<file path="config.mk">
export PLATFORM = ihp-sg13g2
export DESIGN_NAME = button_debouncer
export DESIGN_NICKNAME = d
export VERILOG_FILES = /design/src/rtl/board_pkg.sv /design/src/rtl/sync_2ff.sv /design/src/rtl/button_debouncer.sv
export SDC_FILE = /design/constraint.sdc
export NUM_CORES = 1
export LEC_CHECK = 0
export ABC_AREA = 1
export BUFFER_PORTS_ARGS = -buffer_cell sg13g2_buf_1
export CELL_PAD_IN_SITES_DETAIL_PLACEMENT = 0
export CELL_PAD_IN_SITES_GLOBAL_PLACEMENT = 2
export CORE_MARGIN = 20
export CORE_UTILIZATION = 40
export CTS_CLUSTER_SIZE = 7
export DETAILED_ROUTE_END_ITERATION = 7
export PLACE_DENSITY_LB_ADDON = 0.1
export SYNTH_ARGS = -nofsm -noshare
export SYNTH_HDL_FRONTEND = slang
export SYNTH_HIERARCHICAL = 1
export SYNTH_SLANG_ARGS = --single-unit
</file>
<file path="constraint.sdc">
create_clock -name clk -period 3.1 [get_ports clk]
set_input_delay 0.31 -clock clk [delete_from_list [all_inputs] [get_ports clk]]
set_output_delay 0.31 -clock clk [all_outputs]
set_load 0.01 [all_outputs]
</file>
<file path="src/rtl/board_pkg.sv">
// Shared board-level types and timing constants for the Zybo Z7-10 button path.
package board_pkg;

  typedef enum logic [1:0] {IDLE_LO, WAIT_HI, IDLE_HI, WAIT_LO} db_state_t;

  localparam int CLK_HZ    = 125_000_000;
  localparam int DB_MS     = 10;
  localparam int REPEAT_MS = 500;

  function automatic int ms_to_cycles(input int ms);
    return int'((longint'(CLK_HZ) * longint'(ms)) / 64'sd1000);
  endfunction

  function automatic int max2(input int a, input int b);
    return (a > b) ? a : b;
  endfunction

  localparam int DB_CYCLES_DFLT     = ms_to_cycles(DB_MS);
  localparam int REPEAT_CYCLES_DFLT = ms_to_cycles(REPEAT_MS);

endpackage

</file>
<file path="src/rtl/sync_2ff.sv">
// Two-flop synchronizer for one asynchronous bit, reset to 0.
// Latency: 2 cycles. No backpressure.
module sync_2ff (
  input  logic clk,
  input  logic reset,
  input  logic d,
  output logic q
);

  logic meta;

  always_ff @(posedge clk) begin
    if (reset) begin
      meta <= 1'b0;
      q    <= 1'b0;
    end else begin
      meta <= d;
      q    <= meta;
    end
  end

endmodule

</file>
<file path="src/rtl/button_debouncer.sv">
// Debounces one push-button into a level plus press/release strobes; BTN_AUTOREPEAT_EN adds held-key repeat.
// Latency: DB_CYCLES+3 cycles from a stable raw edge to strobe. No backpressure; strobes are fire-and-forget.
module button_debouncer
  import board_pkg::*;
#(
  parameter int DB_CYCLES     = DB_CYCLES_DFLT,
  parameter int REPEAT_CYCLES = REPEAT_CYCLES_DFLT
) (
  input  logic clk,
  input  logic reset,
  input  logic btn_raw,
  output logic btn_level,
  output logic btn_press,
  output logic btn_release
);

  localparam int CNT_W = $clog2(max2(DB_CYCLES, REPEAT_CYCLES) + 1);
  localparam logic [CNT_W-1:0] DB_LAST = CNT_W'(DB_CYCLES - 1);
  localparam logic [CNT_W-1:0] CNT_ONE = CNT_W'(1);
`ifdef BTN_AUTOREPEAT_EN
  localparam logic [CNT_W-1:0] REPEAT_LAST = CNT_W'(REPEAT_CYCLES - 1);
`endif

  logic             s;
  db_state_t        state, state_nxt;
  logic [CNT_W-1:0] cnt, cnt_nxt;
  logic             level_nxt, press_nxt, release_nxt;

  sync_2ff u_sync (
    .clk   (clk),
    .reset (reset),
    .d     (btn_raw),
    .q     (s)
  );

  always_ff @(posedge clk) begin
    if (reset) begin
      state       <= IDLE_LO;
      cnt         <= '0;
      btn_level   <= 1'b0;
      btn_press   <= 1'b0;
      btn_release <= 1'b0;
    end else begin
      state       <= state_nxt;
      cnt         <= cnt_nxt;
      btn_level   <= level_nxt;
      btn_press   <= press_nxt;
      btn_release <= release_nxt;
    end
  end

  // cnt only advances below its compare value, so it can never wrap.
  always_comb begin
    state_nxt   = state;
    cnt_nxt     = cnt;
    level_nxt   = btn_level;
    press_nxt   = 1'b0;
    release_nxt = 1'b0;
    case (state)
      IDLE_LO: begin
        if (s) begin
          state_nxt = WAIT_HI;
          cnt_nxt   = '0;
        end
      end
      WAIT_HI: begin
        if (!s) begin
          state_nxt = IDLE_LO;
          cnt_nxt   = '0;
        end else if (cnt == DB_LAST) begin
          state_nxt = IDLE_HI;
          level_nxt = 1'b1;
          press_nxt = 1'b1;
          cnt_nxt   = '0;
        end else begin
          cnt_nxt = cnt + CNT_ONE;
        end
      end
      IDLE_HI: begin
        if (!s) begin
          state_nxt = WAIT_LO;
          cnt_nxt   = '0;
        end
`ifdef BTN_AUTOREPEAT_EN
        else if (cnt == REPEAT_LAST) begin
          press_nxt = 1'b1;
          cnt_nxt   = '0;
        end else begin
          cnt_nxt = cnt + CNT_ONE;
        end
`endif
      end
      WAIT_LO: begin
        // A rejected release glitch restarts the repeat period from zero.
        if (s) begin
          state_nxt = IDLE_HI;
          cnt_nxt   = '0;
        end else if (cnt == DB_LAST) begin
          state_nxt   = IDLE_LO;
          level_nxt   = 1'b0;
          release_nxt = 1'b1;
          cnt_nxt     = '0;
        end else begin
          cnt_nxt = cnt + CNT_ONE;
        end
      end
      default: begin
        state_nxt = IDLE_LO;
        cnt_nxt   = '0;
      end
    endcase
  end

endmodule
</file>
<file path="ihp-sg13g2_excerpts/config.mk">
# Some lines of ihp-sg13g2/config.mk
# A value set with ?= is a default, which the design's own settings replace.
export DONT_USE_CELLS += \
sg13g2_lgcp_1 \
sg13g2_sighold \
sg13g2_slgcp_1 \
sg13g2_dfrbp_2
export IO_PLACER_V ?= Metal2
export IO_PLACER_H ?= Metal3
export CORE_MARGIN ?= 17.5
export PLACE_DENSITY ?= 0.65
export MIN_ROUTING_LAYER    ?= Metal2
export MAX_ROUTING_LAYER    ?= Metal5
</file>
<file path="ihp-sg13g2_excerpts/tech.lef">
# Some lines of ihp-sg13g2/lef/sg13g2_tech.lef
LAYER Metal1
  TYPE ROUTING ;
  DIRECTION HORIZONTAL ;
  PITCH 0.42 ;
  WIDTH 0.16 ;
END Metal1
LAYER Metal2
  TYPE ROUTING ;
  DIRECTION VERTICAL ;
  PITCH 0.48 ;
  WIDTH 0.20 ;
END Metal2
LAYER Metal3
  TYPE ROUTING ;
  DIRECTION HORIZONTAL ;
  PITCH 0.42 ;
  WIDTH 0.20 ;
END Metal3
LAYER Metal4
  TYPE ROUTING ;
  DIRECTION VERTICAL ;
  PITCH 0.48 ;
  WIDTH 0.20 ;
END Metal4
LAYER Metal5
  TYPE ROUTING ;
  DIRECTION HORIZONTAL ;
  PITCH 0.42 ;
  WIDTH 0.20 ;
END Metal5
# Some lines of ihp-sg13g2/lef/sg13g2_stdcell.lef
SITE CoreSite
  CLASS CORE ;
  SIZE 0.48 BY 3.78 ;
END CoreSite
</file>
<file path="ihp-sg13g2_excerpts/setRC.tcl">
# Some lines of ihp-sg13g2/setRC.tcl
# Resistance in kohm and capacitance in pF, per um of wire. Final timing uses extracted values instead.
set_layer_rc -layer Metal2 -resistance 2.53519E-03 -capacitance 1.69121E-04
set_layer_rc -layer Metal3 -resistance 1.54329E-03 -capacitance 1.82832E-04
set_layer_rc -layer Metal4 -resistance 6.31424E-04 -capacitance 1.66454E-04
set_layer_rc -layer Metal5 -resistance 6.84051E-04 -capacitance 8.57431E-05
set_wire_rc -signal -resistance 2.07259E-03 -capacitance 1.73072E-04
set_wire_rc -clock -resistance 2.48603E-03 -capacitance 1.44812E-04
</file>
<file path="ihp-sg13g2_excerpts/cells.lib">
/* An excerpt, not the whole library; the values are those that the flow read. It holds, for a
   selection of cell families, the type with the most instances after synthesis of the first run. It
   also covers part of the worst setup path after synthesis of the first run. Delay tables are given
   for some arcs of that path. Other cells, attributes and tables are omitted. */
/* ihp-sg13g2/lib/sg13g2_stdcell_typ_1p20V_25C.lib */
library (sg13g2_stdcell_typ_1p20V_25C) {
  delay_model : table_lookup;
  capacitive_load_unit (1,pf);
  leakage_power_unit : "1pW";
  time_unit : "1ns";
  voltage_unit : "1V";
  input_threshold_pct_fall : 50;
  input_threshold_pct_rise : 50;
  nom_temperature : 25;
  nom_voltage : 1.2;
  output_threshold_pct_fall : 50;
  output_threshold_pct_rise : 50;
  slew_lower_threshold_pct_fall : 20;
  slew_lower_threshold_pct_rise : 20;
  slew_upper_threshold_pct_fall : 80;
  slew_upper_threshold_pct_rise : 80;
  operating_conditions (sg13g2_stdcell_typ_1p20V_25C) {
    process : 1;
    temperature : 25;
    voltage : 1.2;
  }
  lu_table_template (TIMING_DELAY_7x7ds1) {
    variable_1 : input_net_transition;
    variable_2 : total_output_net_capacitance;
  }
  cell (sg13g2_dfrbpq_1) {
    area : 48.9888;
    cell_leakage_power : 510.516;
    pin (Q) {
      direction : "output";
      function : "IQ";
    }
    pin (CLK) {
      direction : "input";
      capacitance : 0.00276968;
      rise_capacitance : 0.00296935;
      fall_capacitance : 0.00253673;
    }
    pin (D) {
      direction : "input";
      capacitance : 0.00141962;
      rise_capacitance : 0.00140953;
      fall_capacitance : 0.00142972;
    }
    pin (RESET_B) {
      direction : "input";
      capacitance : 0.00508666;
      rise_capacitance : 0.00509659;
      fall_capacitance : 0.00507838;
    }
    ff (IQ,IQN) {
      clear : "RESET_B'";
      clocked_on : "CLK";
      next_state : "D";
    }
  }
  cell (sg13g2_inv_1) {
    area : 5.4432;
    cell_leakage_power : 63.0032;
    pin (Y) {
      direction : "output";
      function : "!(A)";
    }
    pin (A) {
      direction : "input";
      capacitance : 0.00286745;
      rise_capacitance : 0.0029192;
      fall_capacitance : 0.00281571;
    }
  }
  cell (sg13g2_nand2_1) {
    area : 7.2576;
    cell_leakage_power : 81.2456;
    pin (Y) {
      direction : "output";
      function : "!(A*B)";
    }
    pin (A) {
      direction : "input";
      capacitance : 0.00288593;
      rise_capacitance : 0.00292764;
      fall_capacitance : 0.00284422;
    }
    pin (B) {
      direction : "input";
      capacitance : 0.00297812;
      rise_capacitance : 0.00309603;
      fall_capacitance : 0.0028602;
    }
  }
  cell (sg13g2_nand3_1) {
    area : 9.072;
    pin (Y) {
      direction : "output";
      function : "!(A*B*C)";
      timing () {
        related_pin : "A";
        timing_sense : negative_unate;
        timing_type : combinational;
        cell_fall (TIMING_DELAY_7x7ds1) {
          index_1 ("0.0186, 0.0966, 0.174, 0.3294, 0.6408, 1.263, 2.5074");
          index_2 ("0.001, 0.0234, 0.039, 0.0648, 0.108, 0.18, 0.3");
          values ( \
            "0.0439296, 0.180243, 0.273306, 0.426913, 0.684112, 1.11264, 1.82685", \
            "0.0694206, 0.217081, 0.310674, 0.464647, 0.722055, 1.15111, 1.86538", \
            "0.0856332, 0.252329, 0.347774, 0.502035, 0.759518, 1.18809, 1.90242", \
            "0.108146, 0.311207, 0.416124, 0.575859, 0.834069, 1.2623, 1.97746", \
            "0.140848, 0.401689, 0.527262, 0.708536, 0.98259, 1.41476, 2.12781", \
            "0.187646, 0.531913, 0.692326, 0.915855, 1.23504, 1.70455, 2.43509", \
            "0.254861, 0.712685, 0.926169, 1.21319, 1.61689, 2.17871, 2.99382" \
          );
        }
      }
    }
    pin (A) {
      direction : "input";
      capacitance : 0.00287977;
      rise_capacitance : 0.00291574;
      fall_capacitance : 0.0028438;
    }
    pin (B) {
      direction : "input";
      capacitance : 0.00300949;
      rise_capacitance : 0.00311491;
      fall_capacitance : 0.00290407;
    }
    pin (C) {
      direction : "input";
      capacitance : 0.00297917;
      rise_capacitance : 0.00310025;
      fall_capacitance : 0.00285809;
    }
  }
  cell (sg13g2_nor2_2) {
    area : 10.8864;
    pin (Y) {
      direction : "output";
      function : "!(A+B)";
      timing () {
        related_pin : "B";
        timing_sense : negative_unate;
        timing_type : combinational;
        cell_rise (TIMING_DELAY_7x7ds1) {
          index_1 ("0.0186, 0.0966, 0.174, 0.3294, 0.6408, 1.263, 2.5074");
          index_2 ("0.001, 0.0234, 0.039, 0.0648, 0.108, 0.18, 0.3");
          values ( \
            "0.0310609, 0.0993172, 0.144975, 0.219761, 0.344584, 0.552478, 0.899323", \
            "0.0515849, 0.133242, 0.179925, 0.255235, 0.380412, 0.588677, 0.935714", \
            "0.062146, 0.161613, 0.212425, 0.289809, 0.415365, 0.623506, 0.970105", \
            "0.0767924, 0.204997, 0.266687, 0.354271, 0.486423, 0.696637, 1.04305", \
            "0.0960221, 0.26652, 0.346924, 0.456857, 0.612191, 0.839146, 1.19266", \
            "0.121341, 0.34647, 0.454533, 0.599503, 0.797765, 1.07213, 1.46405", \
            "0.153764, 0.45101, 0.594452, 0.790402, 1.05603, 1.41106, 1.90204" \
          );
        }
      }
    }
    pin (A) {
      direction : "input";
      capacitance : 0.00580332;
      rise_capacitance : 0.0057576;
      fall_capacitance : 0.00584904;
    }
    pin (B) {
      direction : "input";
      capacitance : 0.00560432;
      rise_capacitance : 0.00575112;
      fall_capacitance : 0.00545751;
    }
  }
}
</file>
Cells and area after synthesis of the first run, for the excerpt's cell types
instances and area
  library cell                   count  total area (um^2)
  dfrbpq_1                       33     1616.6
  nand2_1                        33     239.5
  inv_1                          31     168.7
  nand3_1                        9      81.6
  nor2_2                         5      54.4
  types not in the excerpt (16)  98     921.6
  total                          209    3082.6

Slew, load and delay along the worst setup path after synthesis of the first run
No wires, ideal clock.

start of the path
  path type = flip-flop to flip-flop
  clock arrival at the launching flip-flop = 0.0000 ns

arcs
  library cell  timing arc  transitions   input slew (ns)  fanout  output load (pF)  cell delay (ns)
  dfrbpq_1      CLK -> Q    rise -> rise  0.0000           5       0.0158            0.1902
  nand3_1       A -> Y      rise -> fall  0.0738           4       0.0145            0.1491
  nor3_2        C -> Y      fall -> rise  0.1460           4       0.0118            0.1312
  nand4_1       A -> Y      rise -> fall  0.1257           4       0.0133            0.1956
  nor3_2        C -> Y      fall -> rise  0.1885           3       0.0088            0.1252
  nand4_1       A -> Y      rise -> fall  0.1146           4       0.0139            0.1967
  nor3_2        C -> Y      fall -> rise  0.1927           6       0.0175            0.1705
  nand3_1       A -> Y      rise -> fall  0.1645           2       0.0084            0.1381
  nor2_1        B -> Y      fall -> rise  0.1143           1       0.0030            0.0745
  nor2_1        B -> Y      rise -> fall  0.0616           1       0.0055            0.0467
  nor2_2        B -> Y      fall -> rise  0.0327           1       0.0014            0.0361

end of the path
  arrival time = 1.4538 ns
  data required time = 2.9812 ns
  setup slack = 1.5273 ns

==> results of run 1 <==
metal layers:
metal   up-vias  GRT usage, %  part of all wire (%)  wire length [µm]
Metal5        -             0                     0                 0
Metal2      605          11.8                    53              2700
Metal3       28          7.68                    45              2300
Metal4        0             0                   2.7               137
Metal1      788             -                     -                 -
cell usage after synthesis (all sizes together):
master	count
and3	2
nor3	15
a221oi	5
nand4	9
buf	3
nand3	9
inv	34
nor2	31
a21oi	17
a22oi	2
nand2	33
nor2b	3
nand2b	1
nor4	3
tiehi	2
dfrbpq	33
o21ai	7
power groups by stage:
stage / clock, mW / combinational [mW] / sequential [mW]
after CTS: 0.230 / 0.0225 / 0.577
final: 0.220 / 0.0225 / 0.577
after global routing: 0.246 / 0.0258 / 0.576
after floorplan: 0 / 0.0155 / 0.584
after detailed placement: 0 / 0.0225 / 0.584
after global placement: 0 / 0.0224 / 0.584
flip-flops by register name (all words and copies together) (netlist names):
signal       flops
btn_level        1
btn_press        1
btn_release      1
cnt             26
state            2
u_sync/meta      1
u_sync/q         1
area by class of cell:
cell class | instances | share of cell area, %
flip-flops and latches | 33 | 45.8
multi-input cells | 137 | 35.1
tie cells | 33 | 6.79
inverters | 34 | 5.40
clock buffers | 9 | 3.70
repair buffers | 10 | 2.06
clock inverters | 7 | 1.08
cell families (layout without fill, tap and decap cells):
group	Yosys count	in the layout	share of synthesized area, %
compound gates	31	31	10.3
buf+inv	37	60	6.89
flops	33	33	52.4
other cells	2	33	0.471
simple gates	106	106	29.9
per-stage QoR:
| stage | total power [mW] | instance area (µm²) |
|---|---|---|
| floorplan | 0.599 | 3310 |
| global placement | 0.606 | 3360 |
| detailed placement | 0.606 | 3360 |
| CTS | 0.829 | 3530 |
| global route | 0.848 | 3530 |
| finish | 0.820 | 3530 |
final timing paths:
path / slack, ns / to / start / depth (start not counted)
setup / recovery: 1.15 / cnt[24] / cnt[0] / 10
hold / removal: 0.22 / u_sync/meta / btn_raw / 3
setup reg to reg: 1.15 / cnt[24] / cnt[0] / 10
hold reg to reg: 0.25 / u_sync/q / u_sync/meta / 2
critical path, stage by stage, from the launching register on:
cell	delay, ns
sg13g2_dfrbpq_1	0.23
sg13g2_nand3_1	0.19
sg13g2_nor3_2	0.17
sg13g2_nand4_1	0.25
sg13g2_nor3_2	0.15
sg13g2_nand4_1	0.26
sg13g2_nor3_2	0.23
sg13g2_nand3_1	0.19
sg13g2_nor2_1	0.09
sg13g2_nor2_1	0.05
sg13g2_nor2_2	0.04
==> flow_results.org, run 1 <==
** Pwr
- Of the total power, combinational logic draws under 10%.
- Clock network fraction of design power :: a little over a quarter
- Power per unit of standard cell area :: between 200 and 250 mW/mm²
- Seq pwr share :: a little over two thirds
- Peak ir drop on the vdd network :: around 0.0025 V
- The analysis attributes to net switching a power of about 130 µW.
- Leakage power :: about 240 nW
- In this run switching power makes up ~15% of total power.
- Internal cell power :: approximately 700 µW

** Yosys
- By area the synthesized netlist is led by sg13g2_dfrbpq_1 (52%), sg13g2_nand2_1 (7.8%), sg13g2_nor2_1 (6.1%), sg13g2_inv_1 (5.5%), sg13g2_a21oi_1 (4.7%).
- Synthesized flop and latch total :: 33
- Of the post-synthesis cell area, the dominant cell type holds 52.4%.
- Portion of the post-synthesis area used by sequential elements :: 52.4%
- Warnings, synthesis :: 4
- sg13g2_dfrbpq_1 takes more of the synthesized area than any other cell.
- Number of instances in the synthesized netlist :: 209
- Synthesis instantiated 21 different standard cells from the library.
- Post-synthesis average cell area :: between 10 and 15 µm²
- Area of the mapped netlist :: ~0.003 mm²

** Global routing
- Global routing consumed, over all layers together, around 4.7% of the routing resources.
- The first global-routing pass estimated 8270 µm of wire.
- Pin count of the biggest net entering global routing :: 9
- The via count of the first global-routing pass was about 1,400.
- Final global-route overflow total :: 0
- Initial antenna violation count :: 0

** CTS
- Number of H-tree levels :: 3
- Hold-fix buffers, CTS :: 0
- Source-to-sink clock delay at the later pin of the worst-skew pair :: approximately 0.23 ns
- TritonCTS created 9 clock buffers.
- Once the clock tree was built, the setup fixing pass inserted 0 buffers.
- The tree is rooted in a sg13g2_buf_4.
- In this run, post-CTS repair resized a total of 0 instances.
- Clock-pin slew on the worst setup and hold paths :: around 0.040 ns
- Counting along the longest clock path gives a buffer depth of 2.
- TritonCTS clock tree :: built
- CTS sink count :: 33

** STA
- Measured against its own limit, the worst slew margin works out to between 80 and 90%.
- Final cycle utilization of the critical path :: between 60% and 70%
- At the pin with the least slew margin, the transition time is 0.260 ns.
- Final setup slack of the worst path :: 1.15 ns
- Setup violations remaining at the end of the flow were counted as 0.
- Based on the critical path, the design can be clocked at up to approximately 0.51 GHz.
- Setup TNS :: 0 ns
- Number of max-fanout violations in the final report :: 0
- Clock tree skew after final layout :: 0.00300 ns
- Setup repair after global routing missed its margin :: false
- Fin. Hold Viols :: 0
- The final-report max-slew violation count was 0.
- Smallest hold slack :: around 0.22 ns
- Min cycle time layout :: 1.95 ns

** Worst setup path
- Crit path max fanout :: 6
- Required time of the critical path :: approximately 3.2 ns
- The worst setup path is captured at a flop.
- For the worst setup path, the data arrival time is about 2.1 ns.
- The worst setup path is launched from a flop.
- Category of the critical setup timing path :: flop to flop

** Route
- Iter 0 DRT Violations :: between 50 and 60
- DRC violation count after routing :: 0
- Total vias in the final route :: between 1,000 and 1,500
- After detailed routing, the number of vias per cell comes to approximately 5.4.
- Detail-routed net length per standard cell :: around 20 µm
- For this run, the detailed router's first-pass iteration total came to 4.
- In this run the remaining antenna-violating nets after routing total 0.
- Post-Route WL :: 5130 µm

** Floorplanning
- Total Die Area :: ~0.016 mm²
- Ports :: 6
- Tap cells :: 0
- Starting density of the core :: between 40% and 50%
- Cell Rows :: 22
- Core Area :: 0.00726 mm²
- In this run the vertical extent of the chip is approximately 130 µm.
- The floorplan step set the die width to approximately 130 µm.

** Placed design
- After legalization and detailed placement, the total HPWL measured ~3900 µm.
- Count of input and output buffers :: 5
- Gp weighted congestion :: 0.482
- Worst Setup Slack post-DPL :: between 1 and 1.5 ns
- Placed instance count :: about 250

** Final layout
- Seq. cell area :: 0.00162 mm²
- Nets :: roughly 260
- From synthesis to final layout, the design area changed by 14.4%.
- Commonest non-fill, non-tap cell in the layout :: sg13g2_inv_1
- Total area of multi-input combinational cells :: around 0.0012 mm²
- The repair_antennas step left the layout with diodes totalling 0.
- Post-Layout Cell Count :: approximately 260
- For this run, the share of the core covered by cells in the final layout is 48.6%.
- Ratio of cells with drive above 1 in the final layout :: 8.37%
- Most used cells in the layout excluding fill and tap cells :: sg13g2_inv_1 (38), sg13g2_nand2_1 (33), sg13g2_dfrbpq_1 (33), sg13g2_tiehi (33), sg13g2_nor2_1 (26)
- Filler cell count :: 449

** Status
- The run finished with clean final reports.

** Hold path
- The path class of the tightest hold or removal check is input port to flop.

** Flow run
- Maximum capacitance violations :: 0
No activity file was read; power rests on OpenSTA's default activity.
==> inputs of run 2 (changes only) <==
==> constraint.sdc (replaced) <==
create_clock -name clk -period 1.84 [get_ports clk]
set_input_delay 0.184 -clock clk [delete_from_list [all_inputs] [get_ports clk]]
set_output_delay 0.184 -clock clk [all_outputs]
set_load 0.01 [all_outputs]
==> run 2 against run 1 <==
Effect of this change: worst setup slack got worse by 0.99 ns; cell area rose by 3.2%; non-clock buffer count rose by 11.
==> flow_results.org, run 2 (synthesized netlist as in run 1, its figures left out) <==
** Final layout
- The core utilization of the finished layout is 50.1% (+1.5 points).
- Seq. cell area :: 0.00162 mm² (+0.22%)
- The flip-flop count of the largest register, all copies and words added was 26 (unchanged).
- Number of inserted diodes :: 0 (unchanged)
- Most used cells in the layout excluding fill and tap cells :: sg13g2_inv_1 (38), sg13g2_tiehi (33), sg13g2_nand2_1 (32)
- Compared with the post-synthesis result, the final layout area differs by 18.1%.
- Leaving out fill and tap cells, the most frequent cell in the layout is sg13g2_inv_1.
- In the final layout, the registers with the most flip-flops are cnt (26), state (2).
- Ratio of cells with drive above 1 in the final layout :: 10.9% (+2.6 points)
- The multi-input gate area in the final layout was 0.00126 mm² (+1.5%).
- Register with the highest flop count :: cnt
- Nets :: 272 (+4.2%)
- Post-Layout Cell Count :: 274 (+4.2%)
- Filler cell count :: 450 (+0.22%)

** Floorplanning
- Die Span Y :: 128 µm (unchanged)
- Tap cells :: 0 (unchanged)
- The starting utilization of the core area came to 42.4% (unchanged).
- Ports :: 6 (unchanged)
- The die footprint is 0.0163 mm² (unchanged).
- Cell Rows :: 22 (unchanged)
- The core outline area is 0.00726 mm² (unchanged).
- Overall die width :: 128 µm (unchanged)

** CTS
- The cts-stage hold buffer count was 0 (unchanged).
- The largest buffer count on any clock path is 2 (unchanged).
- The insertion delay of the later-clocked pin in the worst-skew pair came to 0.23 ns (about the same).
- The count of clock tree sinks came to 33 (unchanged).
- Clock-pin slew on the worst setup and hold paths :: 0.04 ns (about the same)
- Total clock buffers created by CTS :: 9 (unchanged)
- The tree is rooted in a sg13g2_buf_4.
- The number of levels in the clock H-tree is 3 (unchanged).
- TritonCTS built the clock tree.

** STA
- Number of max-fanout violations in the final report :: 0 (unchanged)
- Smallest hold slack :: 0.0991 ns (-0.119 ns)
- Slew margin rel. :: 91.4% (+1.8 points)
- The measured slew at the worst slew-check pin is 0.216 ns (-0.0440 ns).
- Fin. Hold Viols :: 0 (unchanged)
- Count of endpoints failing setup in the final report :: 0 (unchanged)
- The achievable frequency was 0.593 GHz (+16%).
- The worst clock skew on the final layout is 0.00405 ns (+0.00105 ns).
- Pins over their slew limit :: 0 (unchanged)
- Final cycle utilization of the critical path :: 91.6% (+29 points)
- Setup TNS :: 0 ns (unchanged)
- The final critical path time including I/O delays and setup came to 1.69 ns (-0.268 ns).

** Pwr
- Power per unit of standard cell area :: 379 mW/mm² (+63%)
- The combinational group share of total power was 2.8% (about the same).
- The fraction of power consumed by the clock network is 26.7% (-0.2 points).
- Switching power :: 210 µW (+66%)
- The sequential group share of total power came to 70.5% (about the same).
- The switching share of power is 15.2% (-0.16 points).
- Peak ir drop on the vdd network :: 0.00254 V (about the same)
- The internal power component came to 1.17 mW (+69%).
- The total leakage power is 231 nW (-3.6%).

** Worst setup path
- The maximum fanout count along the critical path is 4 (-2).
- STA classifies the critical path endpoint as a flop.
- Slack of the worst reg-to-reg path :: 0.15 ns (-0.99 ns)
- STA classifies the critical path startpoint as a flop.
- Worst endpoint data arrival time :: 1.80 ns (-0.26 ns)
- Required time of the critical path :: 1.96 ns (-1.25 ns)
- The critical path is of the flop to flop type.

** Hold path
- The tightest min-delay check is of the input port to flop type.

** Placed design
- The number of placed instances with taps included is 251 (+1.6%).
- Estimated wirelength of the detail-placed design :: 3890 µm (+0.18%)
- The count of input and output buffers came to 5 (unchanged).
- Gp weighted congestion :: 0.482 (about the same)

** Flow run
- Maximum capacitance violations :: 0 (unchanged)

** Global routing
- Initial antenna violation count :: 0 (unchanged)
- Final global-route overflow total :: 0 (unchanged)
- The maximum number of pins on one net before global-route repair was 9 (unchanged).
- The global-route wire length before repair is 8500 µm (+2.7%).
- The via count of the first global-routing pass was 1,476 (+3.5%).
- The overall routing resource usage is 4.80% (+0.057 points).

** Route
- The vias after detailed routing is 1,536 (+8.1%).
- The average wire length per cell after detail routing is 19.1 µm (-2.3%).
- Antenna-violating nets left :: 0 (unchanged)
- The via density per instance came to 5.61 (+3.8%).
- Post-Route WL :: 5230 µm (+1.8%)
- Total iterations of the first detailed-routing run :: 4 (unchanged)
- DRC violation count after routing :: 0 (unchanged)
- Iter 0 DRT Violations :: 62 (+22%)

** Status
- The run finished with clean final reports.
-- run 2: cell count changes in the layout (fill, tap and decap cells not counted), sizes merged --
cell / change
buf: +11
-- run 2: area by class of cell --
type | instances | share of cell area (%)
Clock buffer | 9 | 3.59
Clock inverter | 7 | 1.05
Inverter | 34 | 5.23
Multi-Input combinational cell | 137 | 34.5
Sequential cell | 33 | 44.5
Tie cell | 33 | 6.58
Timing Repair Buffer | 21 | 4.49
-- run 2: what timing repair did --
item | in CTS | in global routing
endpoints found under the setup margin | 0 | 13
setup buffers | 0 | 7
gates resized for setup | 0 | 5
-- run 2: path summary, 6_finish.rpt --
check	startpoint	end	cells after the start
min	btn_raw	u_sync/meta	3
min reg2reg	u_sync/meta	u_sync/q	2
max	cnt[0]	cnt[25]	11
max reg2reg	cnt[0]	cnt[25]	11
-- run 2: metal layers --
layer   wire [µm]  track usage (%)  vias up
Metal1          -                -      816
Metal2       2840             12.0      698
Metal3       2300             7.68       22
Metal4         86                0        0
Metal5          0                0        -
-- run 2: power groups by stage --
stage	logic, mW	clock network (mW)	registers, mW
after CTS	0.0379	0.384	0.972
after global placement	0.0380	0	0.984
after floorplan	0.0260	0	0.984
after global routing	0.0445	0.417	0.971
after detailed placement	0.0378	0	0.984
final	0.0387	0.368	0.973
-- run 2: critical path, stage by stage (launching register included) --
cell and delay [ns]:
sg13g2_dfrbpq_2 0.21, sg13g2_nand3_1 0.14, sg13g2_nor3_2 0.14, sg13g2_nand4_1 0.17, sg13g2_nor3_2 0.14, sg13g2_nand4_1 0.13, sg13g2_buf_4 0.11, sg13g2_nor3_2 0.13
sg13g2_buf_2 0.12, sg13g2_nand4_1 0.14, sg13g2_a21oi_1 0.10, sg13g2_nor2_1 0.04
-- run 2: metrics by stage --
stage | setup slack, ns | power [mW] | area, µm²
2_1_floorplan | 0.267 | 1.01 | 3310
3_3_place_gp | 0.119 | 1.02 | 3390
3_5_place_dp | 0.0644 | 1.02 | 3390
4_1_cts | 0.0487 | 1.39 | 3560
5_1_grt | -0.0293 | 1.43 | 3640
6_report | 0.155 | 1.38 | 3640
==> inputs of run 3 (changes only) <==
--- a/config.mk
+++ b/config.mk
@@ -9,7 +9,7 @@
 export BUFFER_PORTS_ARGS = -buffer_cell sg13g2_buf_1
 export CELL_PAD_IN_SITES_DETAIL_PLACEMENT = 0
 export CELL_PAD_IN_SITES_GLOBAL_PLACEMENT = 2
-export CORE_MARGIN = 20
+export CORE_MARGIN = 24
 export CORE_UTILIZATION = 40
 export CTS_CLUSTER_SIZE = 7
 export DETAILED_ROUTE_END_ITERATION = 7
==> run 3 against run 2 <==
Effect of this change: combinational power increased by 2%; register-to-register slack worse by 0.08 ns; critical endpoint unchanged; clock skew barely moved.
==> flow_results.org, run 3 (synthesized netlist as in run 1, its figures left out) <==
** Status
- Run status :: completed

** Pwr
- Total power :: 1.38 mW (-0.21%)
- The switching power of the nets was 207 µW (-1.5%).
- Internal cell power :: 1.17 mW (about the same)
- The total leakage power is 230 nW (-0.54%).
- Proportion of total power due to net switching :: 15.0% (-0.20 points)
- Proportion of power drawn by combinational gates :: 2.9% (about the same)
- The fraction of power consumed by the clock network is 26.5% (-0.2 points).
- The worst IR drop on VDD was 0.00264 V (+3.7%).
- The sequential group share of total power was 70.7% (+0.2 points).
- Power per unit of standard cell area :: 378 mW/mm² (-0.21%)

** CTS
- The cell sitting at the root of the clock tree is a sg13g2_buf_4.
- Buffer levels on the longest clock path :: 2 (unchanged)
- The insertion delay of the later-clocked pin in the worst-skew pair is 0.22 ns (about the same).
- The clock-pin slew of the registers on the worst-case setup and hold paths was 0.04 ns (about the same).
- Hold-fix buffers, CTS :: 0 (unchanged)
- TritonCTS built the clock tree.
- Total clock buffers created by CTS :: 9 (unchanged)
- CTS sink count :: 33 (unchanged)
- Number of H-tree levels :: 3 (unchanged)

** Global routing
- The overall routing resource usage is 4.40% (-0.39 points).
- Number of global-route vias before repair :: 1,492 (+1.1%)
- Pin count of the biggest net entering global routing :: 9 (unchanged)
- First-pass GRT wire length :: 8940 µm (+5.2%)
- The number of antenna violations at the first check in global routing was 0 (unchanged).
- Final global-route overflow total :: 0 (unchanged)

** Final layout
- Commonest non-fill, non-tap cell in the layout :: sg13g2_inv_1
- In the layout the commonest cells are sg13g2_inv_1 (38), sg13g2_tiehi (33), sg13g2_nand2_1 (32).
- The flip-flop count of the largest register, all copies and words added is 26 (unchanged).
- Ratio of cells with drive above 1 in the final layout :: 11.3% (+0.36 points)
- Nets :: 272 (unchanged)
- Post-Layout Cell Count :: 274 (unchanged)
- Layout Area Growth over Synthesis :: 18.1% (unchanged)
- The total inserted antenna cells came to 0 (unchanged).
- The cell area after layout was 0.00364 mm² (unchanged).
- Register with the highest flop count :: cnt
- The largest registers in the layout are cnt (26), state (2).

** Route
- The total detailed-routing wirelength is 5270 µm (+0.80%).
- Detailed-route vias per instance :: 5.45 (-2.7%)
- Total vias in the final route :: 1,494 (-2.7%)
- Iter 0 DRT Violations :: 41 (-34%)
- Total iterations of the first detailed-routing run :: 4 (unchanged)
- Antenna-violating nets left :: 0 (unchanged)
- Detail-routed net length per standard cell :: 19.2 µm (+0.80%)
- The detailed-route DRC error count came to 0 (unchanged).

** Worst setup path
- Kind of capture point of the worst setup path :: flop
- STA classifies the critical path startpoint as a flop.
- Crit path max fanout :: 6 (+2)
- By startpoint and endpoint, the worst setup path is classified as flop to flop.
- Critical Path, Cell by Cell :: nand3_1 -> nor3_2 -> nand4_1 -> nor3_2 -> nand4_1 -> buf_2 -> nor3_2 -> nand4_1 -> a21oi_2 -> nor2_2
- Worst endpoint data arrival time :: 1.87 ns (+0.07 ns)
- The endpoint required time on the critical path was 1.95 ns (about the same).
- The largest stage delay on the critical path is 0.24 ns (+0.03 ns).
- The largest individual stage delay along the critical path comes from the cell sg13g2_nand4_1.

** Floorplanning
- Core Area :: 0.00726 mm² (unchanged)
- The die footprint came to 0.0184 mm² (+13%).
- The chip height came to 136 µm (+6.3%).
- The cell row count came to 22 (unchanged).
- The starting utilization of the core area came to 42.4% (unchanged).
- Ports :: 6 (unchanged)
- Overall die width :: 136 µm (+6.3%)
- The number of tap instances came to 0 (unchanged).

** STA
- The setup TNS came to 0 ns (unchanged).
- The final worst hold slack is 0.111 ns (+0.0115 ns).
- Pins over their slew limit :: 0 (unchanged)
- Count of endpoints failing setup in the final report :: 0 (unchanged)
- The measured slew at the worst slew-check pin was 0.218 ns (+0.00205 ns).
- The worst slew slack as a fraction of its limit was 91.3% (about the same).
- Number of max-fanout violations in the final report :: 0 (unchanged)
- Min cycle time layout :: 1.76 ns (+0.0791 ns)
- The worst clock skew on the final layout was 0.00362 ns (-0.000432 ns).
- Setup repair after global routing could not meet its margin everywhere.
- The achievable frequency came to 0.567 GHz (-4.5%).
- Final cycle utilization of the critical path :: 95.9% (+4.3 points)
- Fin. Hold Viols :: 0 (unchanged)

** Placed design
- The total placed instance area is 0.00339 mm² (unchanged).
- The number of placed instances with taps included was 251 (unchanged).
- Gp weighted congestion :: 0.451 (-6.4%)
- The count of input and output buffers came to 5 (unchanged).
- The detailed-placement wirelength estimate was 4020 µm (+3.4%).

** Flow run
- The reported max-cap violation count is 0 (unchanged).

** Hold path
- Min-delay worst type :: input port to flop
## run 3: what timing repair did
item                                    CTS  global route
endpoints found under the setup margin    0            15
gates resized for setup                   0             7
setup buffers                             0             7
hold endpoints to repair                  0             0
## run 3: worst max-delay path, delay by kind of cell (launching register included)
kind                   cells  cell delay (ns)
AOI/OAI and AO/OA          1             0.11
buffers and inverters      1             0.12
DFF                        1             0.20
and+or+nand+nor            8             1.23
## run 3: per-layer routing
| layer | track usage (%) | wire length, µm | vias up |
|---|---|---|---|
| Metal1 | - | - | 811 |
| Metal5 | 0 | 0 | - |
| Metal4 | 0 | 150 | 0 |
| Metal2 | 11.0 | 2790 | 652 |
| Metal3 | 7.03 | 2330 | 31 |
## run 3: metrics by stage
stage | util, % | worst slack, ns
finish | 50.1 | 0.0755
global route | 50.1 | -0.0466
CTS | 49.0 | 0.0469
detailed placement | 46.7 | 0.0526
global placement | 46.7 | 0.121
floorplan | - | 0.267
## run 3: power groups by stage
stage	clock network [mW]	logic, mW	registers, mW
floorplan	0	0.0260	0.984
global placement	0	0.0382	0.984
detailed placement	0	0.0384	0.984
CTS	0.385	0.0386	0.972
global route	0.413	0.0459	0.971
finish	0.364	0.0395	0.973
## run 3: layout make-up
type / count / area [µm²]
fillers: 463 / 3630
inverters: 34 / 191
tie cells: 33 / 240
repair buffers: 21 / 156
clock buffers: 9 / 131
clock inverters: 7 / 38.1
multi-input cells: 137 / 1260
flip-flops and latches: 33 / 1620
## run 3: worst paths after layout
kind | start | to | slack (ns) | cells after the start
setup reg to reg | cnt[0] | cnt[25] | 0.08 | 10
hold / removal | btn_raw | u_sync/meta | 0.11 | 3
hold reg to reg | u_sync/meta | u_sync/q | 0.26 | 2
setup / recovery | cnt[0] | cnt[25] | 0.08 | 10
